[src/rtl/config_pkg.sv]
// Build-time configuration shared by the fetch front end.
package config_pkg;
  localparam logic [31:0] CFG_BOOT_ADDR = 32'h0000_0100;
endpackage

[src/rtl/data_bus_pkg.sv]
// Types carried between the instruction bus, the fetch buffer and decode.
package data_bus_pkg;
  typedef struct packed {
    logic [31:0] pc;
    logic [31:0] instr;
    logic        err;
  } fetch_entry_t;

  function automatic logic [31:0] word_align(input logic [31:0] a);
    return a & 32'hFFFF_FFFC;
  endfunction
endpackage

[src/rtl/ifetch_fifo.sv]
// Synchronous FIFO of fetch entries; head is zero while empty so decode sees clean idle outputs.
module ifetch_fifo
  import data_bus_pkg::*;
#(
  parameter  int DEPTH = 4,
  localparam int CW    = $clog2(DEPTH) + 1
) (
  input  logic         clk,
  input  logic         rst,
  input  logic         push,
  input  fetch_entry_t push_data,
  input  logic         pop,
  input  logic         clear,
  output fetch_entry_t head,
  output logic [CW-1:0] count,
  output logic         full,
  output logic         empty
);
  localparam int AW = $clog2(DEPTH);

  fetch_entry_t  mem_q [DEPTH];
  logic [AW-1:0] wr_ptr_q, wr_ptr_d, rd_ptr_q, rd_ptr_d;
  logic [CW-1:0] count_q, count_d;
  logic          push_ok, pop_ok;

  assign empty   = (count_q == '0);
  assign full    = (count_q == CW'(DEPTH));
  assign pop_ok  = pop & ~empty;
  assign push_ok = push & (~full | pop_ok);

  always_comb begin
    wr_ptr_d = wr_ptr_q + AW'(push_ok);
    rd_ptr_d = rd_ptr_q + AW'(pop_ok);
    count_d  = count_q + CW'(push_ok) - CW'(pop_ok);
    if (clear) begin
      wr_ptr_d = '0;
      rd_ptr_d = '0;
      count_d  = '0;
    end
  end

  always_ff @(posedge clk or posedge rst) begin
    if (rst) begin
      wr_ptr_q <= '0;
      rd_ptr_q <= '0;
      count_q  <= '0;
      for (int i = 0; i < DEPTH; i++) mem_q[i] <= '0;
    end else begin
      wr_ptr_q <= wr_ptr_d;
      rd_ptr_q <= rd_ptr_d;
      count_q  <= count_d;
      if (push_ok && !clear) mem_q[wr_ptr_q] <= push_data;
    end
  end

  assign head  = empty ? '0 : mem_q[rd_ptr_q];
  assign count = count_q;
endmodule

[src/rtl/ifetch_prefetch.sv]
// Sequential instruction prefetcher: issues word fetches against a credit of DEPTH,
// buffers responses and discards responses that belong to a flushed stream.
module ifetch_prefetch
  import config_pkg::*;
  import data_bus_pkg::*;
#(
  parameter logic [31:0] BOOT_ADDR = CFG_BOOT_ADDR,
  parameter int          DEPTH     = 4
) (
  input  logic        clk,
  input  logic        rst,
  output logic        ibus_req,
  output logic [31:0] ibus_addr,
  input  logic        ibus_gnt,
  input  logic        ibus_rvalid,
  input  logic [31:0] ibus_rdata,
  input  logic        ibus_err,
  input  logic        flush,
  input  logic [31:0] flush_pc,
  output logic        instr_valid,
  input  logic        instr_ready,
  output logic [31:0] instr_data,
  output logic [31:0] instr_pc,
  output logic        instr_err
);
  localparam int            CW      = $clog2(DEPTH) + 1;
  localparam logic [CW-1:0] DEPTH_C = CW'(DEPTH);
  localparam logic [31:0]   BOOT_PC = BOOT_ADDR & 32'hFFFF_FFFC;

  logic          req_q, req_d, halted_q, halted_d, stale_q, stale_d;
  logic [31:0]   addr_q, addr_d, fetch_pc_q, fetch_pc_d, resp_pc_q, resp_pc_d;
  logic [CW-1:0] inflight_q, inflight_d, discard_q, discard_d, count_d;
  logic [CW:0]   occ;
  logic          grant, hold, push, pop;
  logic          fifo_full, fifo_empty;
  logic [CW-1:0] fifo_count;
  fetch_entry_t  fifo_head;

  assign grant = req_q & ibus_gnt;
  assign hold  = req_q & ~ibus_gnt;
  assign push  = ibus_rvalid & ~flush & (discard_q == '0);
  assign pop   = ~fifo_empty & instr_ready & ~flush;

  always_comb begin
    halted_d   = halted_q;
    stale_d    = stale_q;
    fetch_pc_d = fetch_pc_q;
    resp_pc_d  = resp_pc_q;
    discard_d  = discard_q;
    inflight_d = inflight_q + CW'(grant) - CW'(ibus_rvalid);
    count_d    = flush ? '0 : fifo_count + CW'(push) - CW'(pop);
    if (flush) begin
      // Everything granted so far belongs to the old stream, including this cycle's grant.
      discard_d  = inflight_d;
      fetch_pc_d = word_align(flush_pc);
      resp_pc_d  = word_align(flush_pc);
      halted_d   = 1'b0;
      stale_d    = hold;
    end else begin
      if (grant && stale_q) begin
        discard_d = discard_d + CW'(1);
        stale_d   = 1'b0;
      end else if (grant) begin
        fetch_pc_d = fetch_pc_q + 32'd4;
      end
      if (ibus_rvalid && discard_q != '0) discard_d = discard_d - CW'(1);
      if (push) begin
        resp_pc_d = resp_pc_q + 32'd4;
        if (ibus_err) halted_d = 1'b1;
      end
    end
    // Credit covers outstanding grants plus buffered entries, so every push has a slot.
    occ    = {1'b0, inflight_d} + {1'b0, count_d};
    req_d  = hold | (~halted_d & (occ < {1'b0, DEPTH_C}));
    addr_d = hold ? addr_q : fetch_pc_d;
  end

  always_ff @(posedge clk or posedge rst) begin
    if (rst) begin
      req_q      <= 1'b0;
      addr_q     <= BOOT_PC;
      fetch_pc_q <= BOOT_PC;
      resp_pc_q  <= BOOT_PC;
      inflight_q <= '0;
      discard_q  <= '0;
      halted_q   <= 1'b0;
      stale_q    <= 1'b0;
    end else begin
      req_q      <= req_d;
      addr_q     <= addr_d;
      fetch_pc_q <= fetch_pc_d;
      resp_pc_q  <= resp_pc_d;
      inflight_q <= inflight_d;
      discard_q  <= discard_d;
      halted_q   <= halted_d;
      stale_q    <= stale_d;
    end
  end

  ifetch_fifo #(.DEPTH(DEPTH)) u_fifo (
    .clk       (clk),
    .rst       (rst),
    .push      (push),
    .push_data ('{pc: resp_pc_q, instr: ibus_rdata, err: ibus_err}),
    .pop       (pop),
    .clear     (flush),
    .head      (fifo_head),
    .count     (fifo_count),
    .full      (fifo_full),
    .empty     (fifo_empty)
  );

  assign ibus_req    = req_q;
  assign ibus_addr   = addr_q;
  assign instr_valid = ~fifo_empty;
  assign instr_data  = fifo_head.instr;
  assign instr_pc    = fifo_head.pc;
  assign instr_err   = fifo_head.err;

  a_counters: assert property (@(posedge clk) disable iff (rst)
    (inflight_q <= DEPTH_C) && (discard_q <= DEPTH_C));
  a_no_overflow: assert property (@(posedge clk) disable iff (rst)
    !(push && fifo_full && !pop));
endmodule

[config.mk]
export PLATFORM = ihp-sg13g2
export DESIGN_NAME = ifetch_prefetch
export DESIGN_NICKNAME = d
export VERILOG_FILES = /design/src/rtl/config_pkg.sv /design/src/rtl/data_bus_pkg.sv /design/src/rtl/ifetch_fifo.sv /design/src/rtl/ifetch_prefetch.sv
export SDC_FILE = /design/constraint.sdc
export NUM_CORES = 1
export LEC_CHECK = 0
export BUFFER_PORTS_ARGS = -buffer_cell sg13g2_buf_2
export CAP_MARGIN = 20
export CORE_MARGIN = 25
export CORE_UTILIZATION = 45
export DETAILED_ROUTE_END_ITERATION = 10
export HOLD_SLACK_MARGIN = 0.08
export PLACE_DENSITY_LB_ADDON = 0.12
export SYNTH_ARGS = -nofsm -noshare
export SYNTH_HDL_FRONTEND = slang
export SYNTH_SLANG_ARGS = --single-unit
[constraint.sdc]
create_clock -name clk -period 7.3 [get_ports clk]
set_clock_uncertainty 0.1 [all_clocks]
set_input_delay 0.73 -clock clk [delete_from_list [all_inputs] [get_ports clk]]
set_output_delay 0.73 -clock clk [all_outputs]
set_load 0.005 [all_outputs]
After elaboration in Yosys (flattened, before gate mapping)

Cells that the tools add are included.

Input bits: 71
Word-level logic and storage cells: 94
Bits in registers: 372
Output and inout port bits: 99

Bitwise logic cells: 18
Add/sub/neg operators: 13
Equal/unequal tests: 1
Reductions and logical operators: 10
Multiplexer cells: 25
Magnitude comparators: 4

Operators with widths:

| cell                  | count |
|---|---|
| $bwmux 260            | 1 |
| $mux 65               | 4 |
| $mux 32               | 5 |
| $bmux 65 s2           | 1 |
| $demux 65 s2          | 1 |
| $add 32x3->32 const B | 2 |
| $mux 3                | 6 |
| $add 3x1->3           | 3 |
| $and 1x1->1           | 9 |
| $sub 3x1->3           | 3 |
| $ge 3x3->1 const B    | 2 |
| $logic_not 3->1       | 2 |
| $not 2->3             | 2 |
| $mux 1                | 5 |
| $not 1->1             | 5 |
| $add 2x1->2           | 2 |
| $add 3x3->4           | 1 |
| $logic_and 1x1->1     | 4 |
| $lt 4x3->1 const B    | 1 |
| $mux 2                | 2 |
| $reduce_bool 2->1     | 2 |
| $add 3x1->3 const B   | 1 |
| $eq 3x3->1 const B    | 1 |
| $lt 3x1->1 const B    | 1 |
| other kinds (4)       | 5 |

Logic depth before layout (Yosys ltp)

Gate-level depths: netlist of run 1.

Depth after elaboration: 10
Gate-level depth with buffers: 10
Gate-level depth less buffers: 6

Modules after synthesis

Synthesis of run 1 repeated with hierarchy kept, for this count alone.

Cells, all modules: 1,272
Area total of the unflattened synthesis: 31,817.2 um^2

By module, submodules not included:

| module          | sequential area each (um^2) | instances | cells an instance | area an instance (um^2) |
|---|---|---|---|---|
| ifetch_fifo     | 13,080.0                    | 1         | 763               | 22,295.3 |
| ifetch_prefetch | 5,045.8                     | 1         | 509               | 9,521.9 |

Least setup slack after synthesis of run 1

No wires, ideal clock.

Path kind: register to output
Start point: register u_fifo.rd_ptr_q[0]
End point: output instr_data[14]
Setup slack: 5.243 ns
Cell stages (with the launch flop): 6
Arrival time: 1.227 ns
Path buffers: 3
Data required time: 6.470 ns
Path through: dfrbpq_1 > buf_1 > buf_1 > buf_1 > mux4_1 > nor2b_1

Cells in the longest elaborated chain, start to end: 5

RTL lines:

| item                                       | RTL line              | RTL |
|---|---|---|
| start: declaration                         | ifetch_fifo.sv:22     | `logic [AW-1:0] wr_ptr_q, wr_ptr_d, rd_ptr_q, rd_ptr_d;` |
| start signal: assignment                   | ifetch_fifo.sv:50     | `rd_ptr_q <= rd_ptr_d;` |
| $not 2->3 (implied by the code)            | ifetch_fifo.sv:56     | `assign head = empty ? '0 : mem_q[rd_ptr_q];` |
| $bmux 65 s2                                | ifetch_fifo.sv:56     |  |
| $mux 65 (implied by the code) (2 in a row) | ifetch_fifo.sv:56     |  |
| $mux 65                                    | ifetch_fifo.sv:56     |  |
| end: declaration                           | ifetch_prefetch.sv:22 | `output logic [31:0] instr_data,` |

No other way between the ends. The select of a mux whose other input is x is not followed.

Worst setup path in the final report of run 1

Start point: register u_fifo.rd_ptr_q[1]
End point: output instr_pc[11]

Cells in the longest elaborated chain, start to end: 5

RTL lines:

| item                                       | RTL line              | RTL |
|---|---|---|
| $not 2->3 (implied by the code)            | ifetch_fifo.sv:56     |  |
| $bmux 65 s2                                | ifetch_fifo.sv:56     |  |
| $mux 65 (implied by the code) (2 in a row) | ifetch_fifo.sv:56     |  |
| $mux 65                                    | ifetch_fifo.sv:56     |  |
| end: declaration                           | ifetch_prefetch.sv:23 | `output logic [31:0] instr_pc,` |

No other way between the ends. The select of a mux whose other input is x is not followed.

==> insert_results.sql, run 1 <==
INSERT INTO impl_metrics (metric_group, metric, value, unit) VALUES
('setup_path', 'critical_path.top_delay_family', 'buffers and inverters', ''),
('sta', 'clock.fmax', '330.6', 'MHz'),
('clock_network', 'clk-insertion-delay-late', '340', 'ps'),
('clock_network', 'clock_path_buffers', '3', ''),
('cells_and_area', 'syn_to_final_growth', '13.21', '%'),
('sta', 'finalCritPeriodShare', '0.4144', ''),
('sta', 'finalMaxSlewViolations', '0', ''),
('setup_path', 'critical-path-slowest-cell', 'sg13g2_buf_1', ''),
('run_status', 'outcome', 'completed', ''),
('power_and_ir_drop', 'max-vdd-ir-drop', '4.834', 'mV'),
('clock_network', 'cts.root.buffer_cell', 'sg13g2_buf_8', ''),
('setup_path', 'cp.buffers_inverters', '4', ''),
('sta', 'worstMarginPinSlew', '627.6', 'ps'),
('sta', 'setup_viol', '0', ''),
('power_and_ir_drop', 'power.density', '168.2', 'nW/µm²'),
('setup_path', 'critPathRequiredTime', '6470', 'ps'),
('synthesis', 'post_synth.cell_area_avg', '24.34', 'µm²'),
('drt', 'number_of_drc_violations_after_detailed_routing', '0', ''),
('sta', 'final_hold_viol_count', '0', ''),
('sta', 'drv_fanout', '0', ''),
('setup_path', 'cp_cell_sequence', 'buf_1 > buf_1 > buf_1 > mux4_1 > nor2b_1 > buf_2', ''),
('synthesis', 'postSynthRegisterBits', '362', ''),
('global_route', 'wire_length_of_the_first_global_routing_pass', '86.16', 'mm'),
('global_route', 'overflow', '0', ''),
('clock_network', 'cts_buffers', '55', ''),
('clock_network', 'clk_pin_slew', '30', 'ps'),
('setup_path', 'critical_path_depth', '6', ''),
('cells_and_area', 'final_common_cell', 'sg13g2_dfrbpq_1', ''),
('synthesis', 'synth_area', '30790', 'µm²'),
('setup_path', 'timing.rr.end', 'u_fifo.mem_q[55]$_DFFE_PP0P_', ''),
('global_route', 'largest_net_degree_at_the_start_of_global_routing', '9', ''),
('sta', 'setup_tns', '0', 'ps'),
('sta', 'fin_hold_ws', '172.9', 'ps'),
('cells_and_area', 'drive_gt1_frac', '0.1489', ''),
('floorplanning', 'design.die.area', '97080', 'µm²'),
('drt', 'wire_per_inst', '37.11', 'µm'),
('place', 'portBuffers', '165', ''),
('synthesis', 'synthDistinctLibCells', '33', ''),
('synthesis', 'synthFlopType', 'sg13g2_dfrbpq_1', ''),
('synthesis', 'synthesized_instance_count', '1265', ''),
('drt', 'first_pass_iters', '4', ''),
('cells_and_area', 'num-fill-cells', '3511', ''),
('floorplanning', 'io-pin-count', '170', ''),
('place', 'dpl.hpwl', '43.06', 'mm'),
('setup_path', 'reg2reg_setup_slack', '5000', 'ps'),
('clock_network', 'cts_resized', '0', ''),
('drt', 'totalWireLength', '56.59', 'mm'),
('floorplanning', 'die_height', '311.6', 'µm'),
('sta', 'period_minus_slack', '3025', 'ps'),
('floorplanning', 'row_count', '68', ''),
('cells_and_area', 'num_antenna_cells', '0', ''),
('clock_network', 'htreeDepth', '3', ''),
('setup_path', 'critical_path_data_arrival_time', '2200', 'ps'),
('drt', 'drt_iter0_drc', '379', ''),
('setup_path', 'r2r_start', 'discard_q[0]$_DFF_PP0_', ''),
('floorplanning', 'die_w', '311.6', 'µm'),
('setup_path', 'cp-startpoint', 'u_fifo.rd_ptr_q[1]$_DFF_PP0_', ''),
('global_route', 'grt_antenna_before_repair', '0', ''),
('cells_and_area', 'fin_nets', '1595', ''),
('cells_and_area', 'most_used_cells_in_the_layout_excluding_fill_and_tap_cells', 'sg13g2_dfrbpq_1, sg13g2_mux2_1, sg13g2_buf_2, sg13g2_buf_1, sg13g2_nor2b_1', ''),
('synthesis', 'synth_sequential_area_ratio', '0.5760', ''),
('drt', 'routed_via_density', '6.735', ''),
('setup_path', 'kind_of_launch_point_of_the_worst_setup_path', 'flop', ''),
('flow_run', 'max_cap_violations', '0', ''),
('clock_network', 'clk_sinks', '362', ''),
('setup_path', 'reg2regPathDepth', '9', ''),
('global_route', 'grt_use_total', '0.07585', ''),
('setup_path', 'max_stage_delay', '380', 'ps'),
('setup_path', 'endpoint_class_of_the_critical_path', 'primary output', ''),
('clock_network', 'post_cts_hold_buffer_count', '0', ''),
('setup_path', 'worstSetupEndpoint', 'instr_pc[11]', '');
power by group:
part	switching [mW]	total (mW)	internal, mW
sequential	0.158	3.38	3.22
combinational	0.304	0.844	0.540
clock	0.578	1.64	1.06
total	1.04	5.86	4.82
per-stage QoR:
| stage | setup WS (ps) | cells | area (µm²) | total power, mW |
|---|---|---|---|---|
| after global placement | 4364 | 1467 | 32420 | 4.254 |
| after CTS | 4201 | 1525 | 34860 | 5.901 |
| after floorplan | 168.0 | 1266 | 30800 | 4.050 |
| after global routing | 4053 | 1525 | 34860 | 6.065 |
| final | 4275 | 1525 | 34860 | 5.862 |
| after detailed placement | 4335 | 1467 | 32420 | 4.262 |
cells in the mapped netlist, types with 22 or more instances:
library cell / number / area share
sg13g2_nand3_1: 22 / 0.0065
sg13g2_buf_1: 84 / 0.020
sg13g2_dfrbpq_1: 362 / 0.58
sg13g2_xor2_1: 22 / 0.010
sg13g2_nand2_1: 29 / 0.0068
sg13g2_nor2b_1: 71 / 0.021
sg13g2_mux4_1: 63 / 0.078
sg13g2_xnor2_1: 37 / 0.017
sg13g2_inv_1: 25 / 0.0044
sg13g2_a21oi_1: 45 / 0.013
sg13g2_nor2_1: 42 / 0.0099
sg13g2_mux2_1: 306 / 0.18
area by class of cell:
cell class              count  area (µm²)  area share
flip-flops and latches    362       17730      0.5088
clock buffers              58        2435     0.06986
inverters                  25       136.1    0.003904
repair buffers            319        2615     0.07501
multi-input cells         759       11920      0.3420
tie cells                   2       14.52   0.0004164
state kept, by name (all words and copies together) (netlist names):
| register | cells |
|---|---|
| u_fifo.wr_ptr_q | 2 |
| stale_q | 1 |
| discard_q | 3 |
| fetch_pc_q | 32 |
| inflight_q | 3 |
| u_fifo.count | 3 |
| resp_pc_q | 30 |
| u_fifo.rd_ptr_q | 2 |
| u_fifo.mem_q | 252 |
| halted_q | 1 |
| ibus_req | 1 |
| ibus_addr | 32 |
cell families (layout without fill, tap and decap cells):
kind of cell              Yosys count  after routing  share of synthesized area
muxes                             369            369                     0.2583
DFF                               362            362                     0.5760
and+or+nand+nor                   255            255                    0.07661
buffers and inverters             143            402                    0.03654
AOI/OAI and AO/OA                  76             76                    0.02451
xor gates and xnor gates           59             59                    0.02782
other                               1              2                  0.0002357
metal layers:
layer	vias to the layer above	GRT usage	routed length, µm
Metal1	5358	-	-
Metal2	4863	0.1835	30520
Metal3	50	0.1255	25760
Metal5	-	0	0
Metal4	0	0	315
worst min path at each step:
stage	start	to	slack, ps
3_5_place_dp	fetch_pc_q[0]$_DFF_PP0_	fetch_pc_q[0]$_DFF_PP0_	170
4_1_cts	fetch_pc_q[0]$_DFF_PP0_	fetch_pc_q[0]$_DFF_PP0_	180
5_1_grt	fetch_pc_q[0]$_DFF_PP0_	fetch_pc_q[0]$_DFF_PP0_	180
6_report	fetch_pc_q[0]$_DFF_PP0_	fetch_pc_q[0]$_DFF_PP0_	170
3_3_place_gp	fetch_pc_q[0]$_DFF_PP0_	fetch_pc_q[0]$_DFF_PP0_	170
2_1_floorplan	fetch_pc_q[0]$_DFF_PP0_	fetch_pc_q[0]$_DFF_PP0_	160
No activity file was read; power rests on OpenSTA's default activity.
==> run 2: changes to the inputs <==
- clock period: 7.3 -> 2.67 ns (I/O delays scaled with it)
==> insert_results.sql, run 2 (same netlist as run 1, synthesis figures left out) <==
INSERT INTO impl_metrics (metric_group, metric, value, unit) VALUES
('run_status', 'outcome', 'completed', ''),
('global_route', 'grt_use_total', '0.07803', ''),
('clock_network', 'clk-insertion-delay-late', '340', 'ps'),
('setup_path', 'timing.setup.critical_path_class', 'flop to primary output', ''),
('setup_path', 'critical_path.top_delay_family', 'buffers and inverters', ''),
('place', 'dpl.hpwl', '44.53', 'mm'),
('floorplanning', 'row_count', '68', ''),
('cells_and_area', 'num-fill-cells', '3383', ''),
('setup_path', 'kind_of_launch_point_of_the_worst_setup_path', 'flop', ''),
('sta', 'worst_relative_slew_slack', '0.7961', ''),
('floorplanning', 'initial_core_util', '0.4587', ''),
('cells_and_area', 'largest_register', 'u_fifo.mem_q', ''),
('cells_and_area', 'sequential_cell_area', '17730', 'µm²'),
('min_path', 'timing.hold.worst.class', 'input port to flop', ''),
('place', 'globalplace.congestion', '0.5145', ''),
('cells_and_area', 'fin_nets', '1672', ''),
('drt', 'number_of_drc_violations_after_detailed_routing', '0', ''),
('setup_path', 'endpoint_class_of_the_critical_path', 'primary output', ''),
('clock_network', 'post_cts.repair.setup_buffers', '0', ''),
('sta', 'clock.fmax', '478.1', 'MHz'),
('sta', 'final_hold_viol_count', '0', ''),
('floorplanning', 'die_w', '311.6', 'µm'),
('sta', 'drv_fanout', '0', ''),
('drt', 'routed_via_density', '6.657', ''),
('clock_network', 'post_cts_hold_buffer_count', '62', ''),
('clock_network', 'htreeDepth', '3', ''),
('cells_and_area', 'drive_gt1_frac', '0.1561', ''),
('cells_and_area', 'num_antenna_cells', '0', ''),
('setup_path', 'cp_common_cell', 'sg13g2_buf_2', ''),
('setup_path', 'worst_path_fanout_max', '8', ''),
('flow_run', 'max_cap_violations', '0', ''),
('global_route', 'wire_length_of_the_first_global_routing_pass', '89.12', 'mm'),
('clock_network', 'clk_pin_slew', '30', 'ps'),
('floorplanning', 'io-pin-count', '170', ''),
('floorplanning', 'design.die.area', '97080', 'µm²'),
('floorplanning', 'die_height', '311.6', 'µm'),
('power_and_ir_drop', 'static-leakage-power', '2227', 'nW'),
('setup_path', 'critPathRequiredTime', '2300', 'ps'),
('cells_and_area', 'syn_to_final_growth', '17.07', '%'),
('drt', 'first_pass_iters', '5', ''),
('power_and_ir_drop', 'power.density', '446.6', 'nW/µm²'),
('cells_and_area', 'largest_register_ffs', '252', ''),
('setup_path', 'reg2regPathDepth', '7', ''),
('floorplanning', 'core_area', '67120', 'µm²'),
('clock_network', 'clock_path_buffers', '3', ''),
('drt', 'totalWireLength', '58.47', 'mm'),
('clock_network', 'cts.root.buffer_cell', 'sg13g2_buf_8', ''),
('sta', 'finalCritPeriodShare', '0.7834', ''),
('sta', 'period_minus_slack', '2092', 'ps'),
('sta', 'setup_tns', '0', 'ps'),
('setup_path', 'critical-path-slowest-cell', 'sg13g2_dfrbpq_1', ''),
('setup_path', 'cp_cell_sequence', 'buf_2 > buf_1 > buf_2 > mux4_1 > nor2b_1 > buf_2', ''),
('global_route', 'largest_net_degree_at_the_start_of_global_routing', '9', ''),
('clock_network', 'cts_buffers', '55', ''),
('min_path', 'worst_hold_path.num_cells', '3', ''),
('cells_and_area', 'final_util', '0.5370', ''),
('floorplanning', 'num_tap_cells', '0', ''),
('drt', 'drt_iter0_drc', '501', ''),
('drt', 'drt.antenna.violating_nets', '0', ''),
('cells_and_area', 'most_used_cells_in_the_layout_excluding_fill_and_tap_cells', 'sg13g2_dfrbpq_1, sg13g2_mux2_1, sg13g2_buf_2, sg13g2_buf_1, sg13g2_nor2b_1', ''),
('clock_network', 'cts_resized', '0', ''),
('drt', 'wire_per_inst', '36.50', 'µm'),
('sta', 'rsz0062_at_grt', 'no', ''),
('sta', 'finalMaxSlewViolations', '0', ''),
('clock_network', 'tritoncts', 'built', ''),
('place', 'portBuffers', '165', ''),
('sta', 'setup_viol', '0', ''),
('power_and_ir_drop', 'max-vdd-ir-drop', '4.710', 'mV'),
('setup_path', 'critical_path_data_arrival_time', '1720', 'ps'),
('global_route', 'overflow', '0', ''),
('setup_path', 'max_stage_delay', '330', 'ps'),
('setup_path', 'cp.buffers_inverters', '4', ''),
('cells_and_area', 'final_common_cell', 'sg13g2_dfrbpq_1', ''),
('global_route', 'grt_antenna_before_repair', '0', ''),
('global_route', 'grt_pass1_vias', '11846', ''),
('clock_network', 'clk_sinks', '362', ''),
('cells_and_area', 'multi_input_comb_area', '11920', 'µm²'),
('drt', 'vias', '10665', ''),
('sta', 'worstMarginPinSlew', '511.2', 'ps'),
('setup_path', 'critical_path_depth', '6', '');
[run 2: cell types whose count changed in the layout (fill, tap and decap cells not counted)]
| cell | delta |
|---|---|
| sg13g2_buf_4 | +4 |
| sg13g2_buf_1 | -7 |
| sg13g2_dlygate4sd3_1 | +62 |
| sg13g2_inv_1 | -1 |
| sg13g2_inv_4 | +1 |
| sg13g2_buf_2 | +18 |
[run 2: worst paths after layout]
| check | start | endpoint | slack [ps] |
|---|---|---|---|
| max | u_fifo.rd_ptr_q[1]$_DFF_PP0_ | instr_data[0] | 580 |
| min in group asynchronous | rst | discard_q[0]$_DFF_PP0_ | 460 |
| min | flush_pc[8] | resp_pc_q[8]$_DFFE_PP1P_ | 110 |
| min reg2reg | fetch_pc_q[1]$_DFF_PP0_ | fetch_pc_q[1]$_DFF_PP0_ | 170 |
| max in group asynchronous | rst | u_fifo.mem_q[47]$_DFFE_PP0P_ | 1150 |
| max reg2reg | discard_q[1]$_DFF_PP0_ | u_fifo.mem_q[49]$_DFFE_PP0P_ | 630 |
[run 2: stage by stage]
stage | setup slack (ps) | hold slack [ps] | power, mW | instances | area (µm²)
after floorplan | 526.9 | 155.9 | 10.94 | 1266 | 30800
after global placement | 456.1 | 165.3 | 11.64 | 1482 | 32600
after detailed placement | 413.6 | 168.6 | 11.67 | 1482 | 32600
after CTS | 503.5 | 95.08 | 16.19 | 1602 | 36040
after global routing | 383.9 | 87.87 | 16.65 | 1602 | 36040
final | 578.3 | 113.5 | 16.10 | 1602 | 36040
[run 2: worst reg2reg max path, delay by kind of cell, from the launching register on]
| family | cells | stage delay [ps] |
|---|---|---|
| buffers and inverters | 2 | 380 |
| DFF | 1 | 220 |
| muxes | 1 | 170 |
| and+or+nand+nor | 4 | 1030 |
[run 2: area by class of cell]
| cell class | instances | area share |
|---|---|---|
| inverters | 25 | 0.003926 |
| tie cells | 2 | 0.0004027 |
| clock buffers | 58 | 0.06755 |
| flip-flops and latches | 362 | 0.4920 |
| multi-input cells | 759 | 0.3308 |
| repair buffers | 396 | 0.1054 |
[run 2: layer usage]
layer / vias up / routed length [µm] / track usage
Metal5: - / 4 / 0
Metal4: 2 / 671 / 0.001047
Metal3: 93 / 26480 / 0.1279
Metal2: 5033 / 31320 / 0.1892
Metal1: 5537 / - / -
[run 2: power breakdown]
| part | internal, mW | total (mW) | switching [mW] |
|---|---|---|---|
| Combinational | 1.53 | 2.39 | 0.862 |
| Clock | 2.90 | 4.46 | 1.56 |
| Sequential | 8.80 | 9.24 | 0.439 |
| Total | 13.2 | 16.1 | 2.86 |
==> run 3: changes to the inputs <==
- ABC_AREA: unset -> 1
- clock period: 2.67 -> 2.04 ns (I/O delays scaled with it)
==> insert_results.sql, run 3 <==
INSERT INTO impl_metrics (metric_group, metric, value, unit) VALUES
('global_route', 'grt_pass1_vias', '15869', ''),
('drt', 'wire_per_inst', '26.75', 'µm'),
('drt', 'vias', '15251', ''),
('sta', 'final_hold_viol_count', '0', ''),
('synthesis', 'synthDominantCellAreaShare', '0.5660', ''),
('run_status', 'outcome', 'finished, violations left', ''),
('synthesis', 'post_synth.cell_area_avg', '15.90', 'µm²'),
('setup_path', 'reg2regPathDepth', '25', ''),
('setup_path', 'r2r_start', 'ibus_req$_DFF_PP0_', ''),
('power_and_ir_drop', 'fin_total_pwr', '21.61', 'mW'),
('cells_and_area', 'syn_to_final_growth', '23.50', '%'),
('min_path', 'timing.hold.worst.class', 'input port to flop', ''),
('cells_and_area', 'fin_nets', '2612', ''),
('floorplanning', 'die_height', '313.9', 'µm'),
('sta', 'setup_viol', '21', ''),
('cells_and_area', 'largest_register', 'u_fifo.mem_q', ''),
('flow_run', 'max_cap_violations', '0', ''),
('drt', 'first_pass_iters', '4', ''),
('setup_path', 'critPathRequiredTime', '2160', 'ps'),
('sta', 'drv_fanout', '0', ''),
('drt', 'drt_iter0_drc', '699', ''),
('clock_network', 'clk_pin_slew', '30', 'ps'),
('global_route', 'overflow', '0', ''),
('setup_path', 'cp-startpoint', 'ibus_req$_DFF_PP0_', ''),
('clock_network', 'htreeDepth', '3', ''),
('setup_path', 'timing.setup.critical_path_class', 'flop to flop', ''),
('global_route', 'grt_use_total', '0.08897', ''),
('floorplanning', 'core_area', '68610', 'µm²'),
('cells_and_area', 'num-fill-cells', '3791', ''),
('place', 'place.detailed.instances', '2333', ''),
('power_and_ir_drop', 'static-leakage-power', '2097', 'nW'),
('floorplanning', 'design.die.area', '98510', 'µm²'),
('setup_path', 'kind_of_launch_point_of_the_worst_setup_path', 'flop', ''),
('setup_path', 'worstSetupEndpoint', 'ibus_addr[30]$_DFFE_PP0N_', ''),
('sta', 'setup_tns', '-1687', 'ps'),
('sta', 'fin_hold_ws', '127.7', 'ps'),
('synthesis', 'yosysTopAreaCell', 'sg13g2_dfrbpq_1', ''),
('cells_and_area', 'drive_gt1_frac', '0.1279', ''),
('place', 'globalplace.congestion', '0.5154', ''),
('cells_and_area', 'final_util', '0.5640', ''),
('drt', 'number_of_drc_violations_after_detailed_routing', '0', ''),
('place', 'dp_slack', '-198.1', 'ps'),
('synthesis', 'ys_top_cells_by_area', 'sg13g2_dfrbpq_1, sg13g2_o21ai_1, sg13g2_nand2_1', ''),
('cells_and_area', 'num_antenna_cells', '0', ''),
('clock_network', 'tritoncts', 'built', ''),
('setup_path', 'worst_path_fanout_max', '2', ''),
('cells_and_area', 'most_used_cells_in_the_layout_excluding_fill_and_tap_cells', 'sg13g2_o21ai_1, sg13g2_buf_1, sg13g2_dfrbpq_1, sg13g2_nand2_1, sg13g2_buf_2', ''),
('floorplanning', 'row_count', '69', ''),
('sta', 'rsz0062_at_grt', 'yes', ''),
('run_status', 'failed_checks', 'negative setup slack', ''),
('synthesis', 'postSynthRegisterBits', '362', ''),
('global_route', 'wire_length_of_the_first_global_routing_pass', '105.7', 'mm'),
('clock_network', 'cts_buffers', '55', ''),
('synthesis', 'synthesized_instance_count', '1970', ''),
('clock_network', 'clk_sinks', '362', ''),
('drt', 'routed_via_density', '6.000', ''),
('setup_path', 'timing.rr.end', 'ibus_addr[30]$_DFFE_PP0N_', ''),
('cells_and_area', 'final_common_cell', 'sg13g2_o21ai_1', ''),
('synthesis', 'ys_top_cells_by_count', 'sg13g2_o21ai_1, sg13g2_dfrbpq_1, sg13g2_nand2_1, sg13g2_inv_1, sg13g2_a21oi_1', ''),
('cells_and_area', 'final_std_cell_area_no_fill', '38690', 'µm²'),
('sta', 'finalMaxSlewViolations', '0', ''),
('cells_and_area', 'final_cell_count_no_fill', '2542', ''),
('clock_network', 'clk-insertion-delay-late', '330', 'ps'),
('synthesis', 'synthDistinctLibCells', '31', ''),
('sta', 'clock.fmax', '455.5', 'MHz'),
('sta', 'worst_relative_slew_slack', '0.8757', ''),
('sta', 'finalCritPeriodShare', '1.076', ''),
('synthesis', 'ys_warn_count', '1', ''),
('sta', 'period_minus_slack', '2195', 'ps'),
('floorplanning', 'num_tap_cells', '0', ''),
('drt', 'totalWireLength', '68.00', 'mm'),
('synthesis', 'synth_area', '31330', 'µm²'),
('power_and_ir_drop', 'max-vdd-ir-drop', '20.85', 'mV'),
('synthesis', 'synth_sequential_area_ratio', '0.5660', ''),
('floorplanning', 'die_w', '313.9', 'µm'),
('global_route', 'grt_antenna_before_repair', '0', ''),
('cells_and_area', 'largest_register_ffs', '252', ''),
('sta', 'finalWorstSetupSlack', '-155.4', 'ps'),
('min_path', 'hold_path.startpoint', 'instr_ready', ''),
('floorplanning', 'initial_core_util', '0.4567', ''),
('floorplanning', 'io-pin-count', '170', ''),
('drt', 'drt.antenna.violating_nets', '0', ''),
('sta', 'worstMarginPinSlew', '311.7', 'ps'),
('place', 'dpl.hpwl', '50.80', 'mm'),
('setup_path', 'reg2reg_setup_slack', '-160', 'ps'),
('place', 'placed_cell_area', '34400', 'µm²'),
('setup_path', 'critical_path_data_arrival_time', '2310', 'ps'),
('place', 'portBuffers', '165', ''),
('clock_network', 'cts.root.buffer_cell', 'sg13g2_buf_8', ''),
('global_route', 'largest_net_degree_at_the_start_of_global_routing', '9', ''),
('synthesis', 'synthFlopType', 'sg13g2_dfrbpq_1', ''),
('setup_path', 'endpoint_class_of_the_critical_path', 'flop', ''),
('clock_network', 'clock_path_buffers', '3', ''),
('power_and_ir_drop', 'power.density', '558.4', 'nW/µm²'),
('synthesis', 'synth_most_common_cell', 'sg13g2_o21ai_1', '');
==> run 3: cell count changes after synthesis, moves of 44 or more <==
cell	previous run	this run
sg13g2_nand3_1	22	106
sg13g2_nor2b_1	71	12
sg13g2_nand2b_1	7	132
sg13g2_mux4_1	63	0
sg13g2_a21oi_1	45	144
sg13g2_buf_1	84	128
sg13g2_nand2_1	29	339
sg13g2_inv_1	25	190
sg13g2_o21ai_1	15	372
sg13g2_mux2_1	306	32
==> run 3: cells by family (layout without fill, tap and decap cells) <==
| kind of cell | after synthesis | after routing | synth area share |
|---|---|---|---|
| AO/OA/AOI/OAI | 545 | 545 | 0.1598 |
| XOR/XNOR | 28 | 28 | 0.01297 |
| buffers and inverters | 326 | 897 | 0.06561 |
| flip-flops | 362 | 362 | 0.5660 |
| multiplexers | 32 | 32 | 0.01853 |
| other | 1 | 2 | 0.0002316 |
| AND/OR/NAND/NOR | 676 | 676 | 0.1768 |
==> run 3: per-layer routing <==
| metal | track usage | routed length, µm | vias to the layer above |
|---|---|---|---|
| Metal1 | - | - | 7917 |
| Metal2 | 0.2072 | 34390 | 7058 |
| Metal3 | 0.1515 | 32000 | 274 |
| Metal4 | 0.002598 | 1582 | 2 |
| Metal5 | 0 | 20 | - |
==> run 3: power breakdown <==
part | switching, mW | internal [mW] | total [mW]
combinational | 2.45 | 1.81 | 4.26
sequential | 0.372 | 11.1 | 11.5
clock | 2.08 | 3.79 | 5.87
==> run 3: worst max-delay path, stage by stage, from the launching register on <==
cell,delay (ps)
sg13g2_dfrbpq_2,190
sg13g2_nand2_2,50
sg13g2_nor2_2,70
sg13g2_inv_2,40
sg13g2_nor2_2,80
sg13g2_inv_2,50
sg13g2_nor2_2,80
sg13g2_inv_2,50
sg13g2_nor2_2,70
sg13g2_inv_2,50
sg13g2_nor2_2,80
sg13g2_inv_2,40
sg13g2_nor2_2,80
sg13g2_inv_2,50
sg13g2_nor2_2,60
sg13g2_nand2b_1,110
sg13g2_nor2_2,100
sg13g2_inv_2,50
sg13g2_nor2_2,90
sg13g2_inv_2,40
sg13g2_nor4_2,120
sg13g2_nand2_2,80
sg13g2_nor2b_2,60
sg13g2_o21ai_1,60
sg13g2_o21ai_1,120
sg13g2_mux2_1,110
==> run 3: worst min-delay path by stage <==
stage	slack (ps)	depth (start not counted)	endpoint
after floorplan	160	1	fetch_pc_q[0]$_DFF_PP0_
final	130	5	u_fifo.rd_ptr_q[0]$_DFF_PP0_
after global placement	170	1	fetch_pc_q[0]$_DFF_PP0_
after CTS	90	5	u_fifo.rd_ptr_q[0]$_DFF_PP0_
after global routing	130	5	stale_q$_DFFE_PP0P_
after detailed placement	170	1	fetch_pc_q[0]$_DFF_PP0_
==> run 3: repair_timing <==
action | 4_1_cts | 5_1_grt
gates resized for setup | 15 | 35
hold buffers | 66 | 0
setup endpoints to repair | 21 | 177
pin swaps | 8 | 19
hold endpoints to repair | 211 | 0
setup buffers | 87 | 110
==> run 3: cell type report <==
class	count	area, µm²	area share
Multi-Input combinational cell	1281	11640	0.3007
Tie cell	2	14.52	0.0003751
Timing Repair Buffer	646	5788	0.1496
Sequential cell	362	17740	0.4584
Clock buffer	58	2435	0.06293
Inverter	193	1085	0.02804
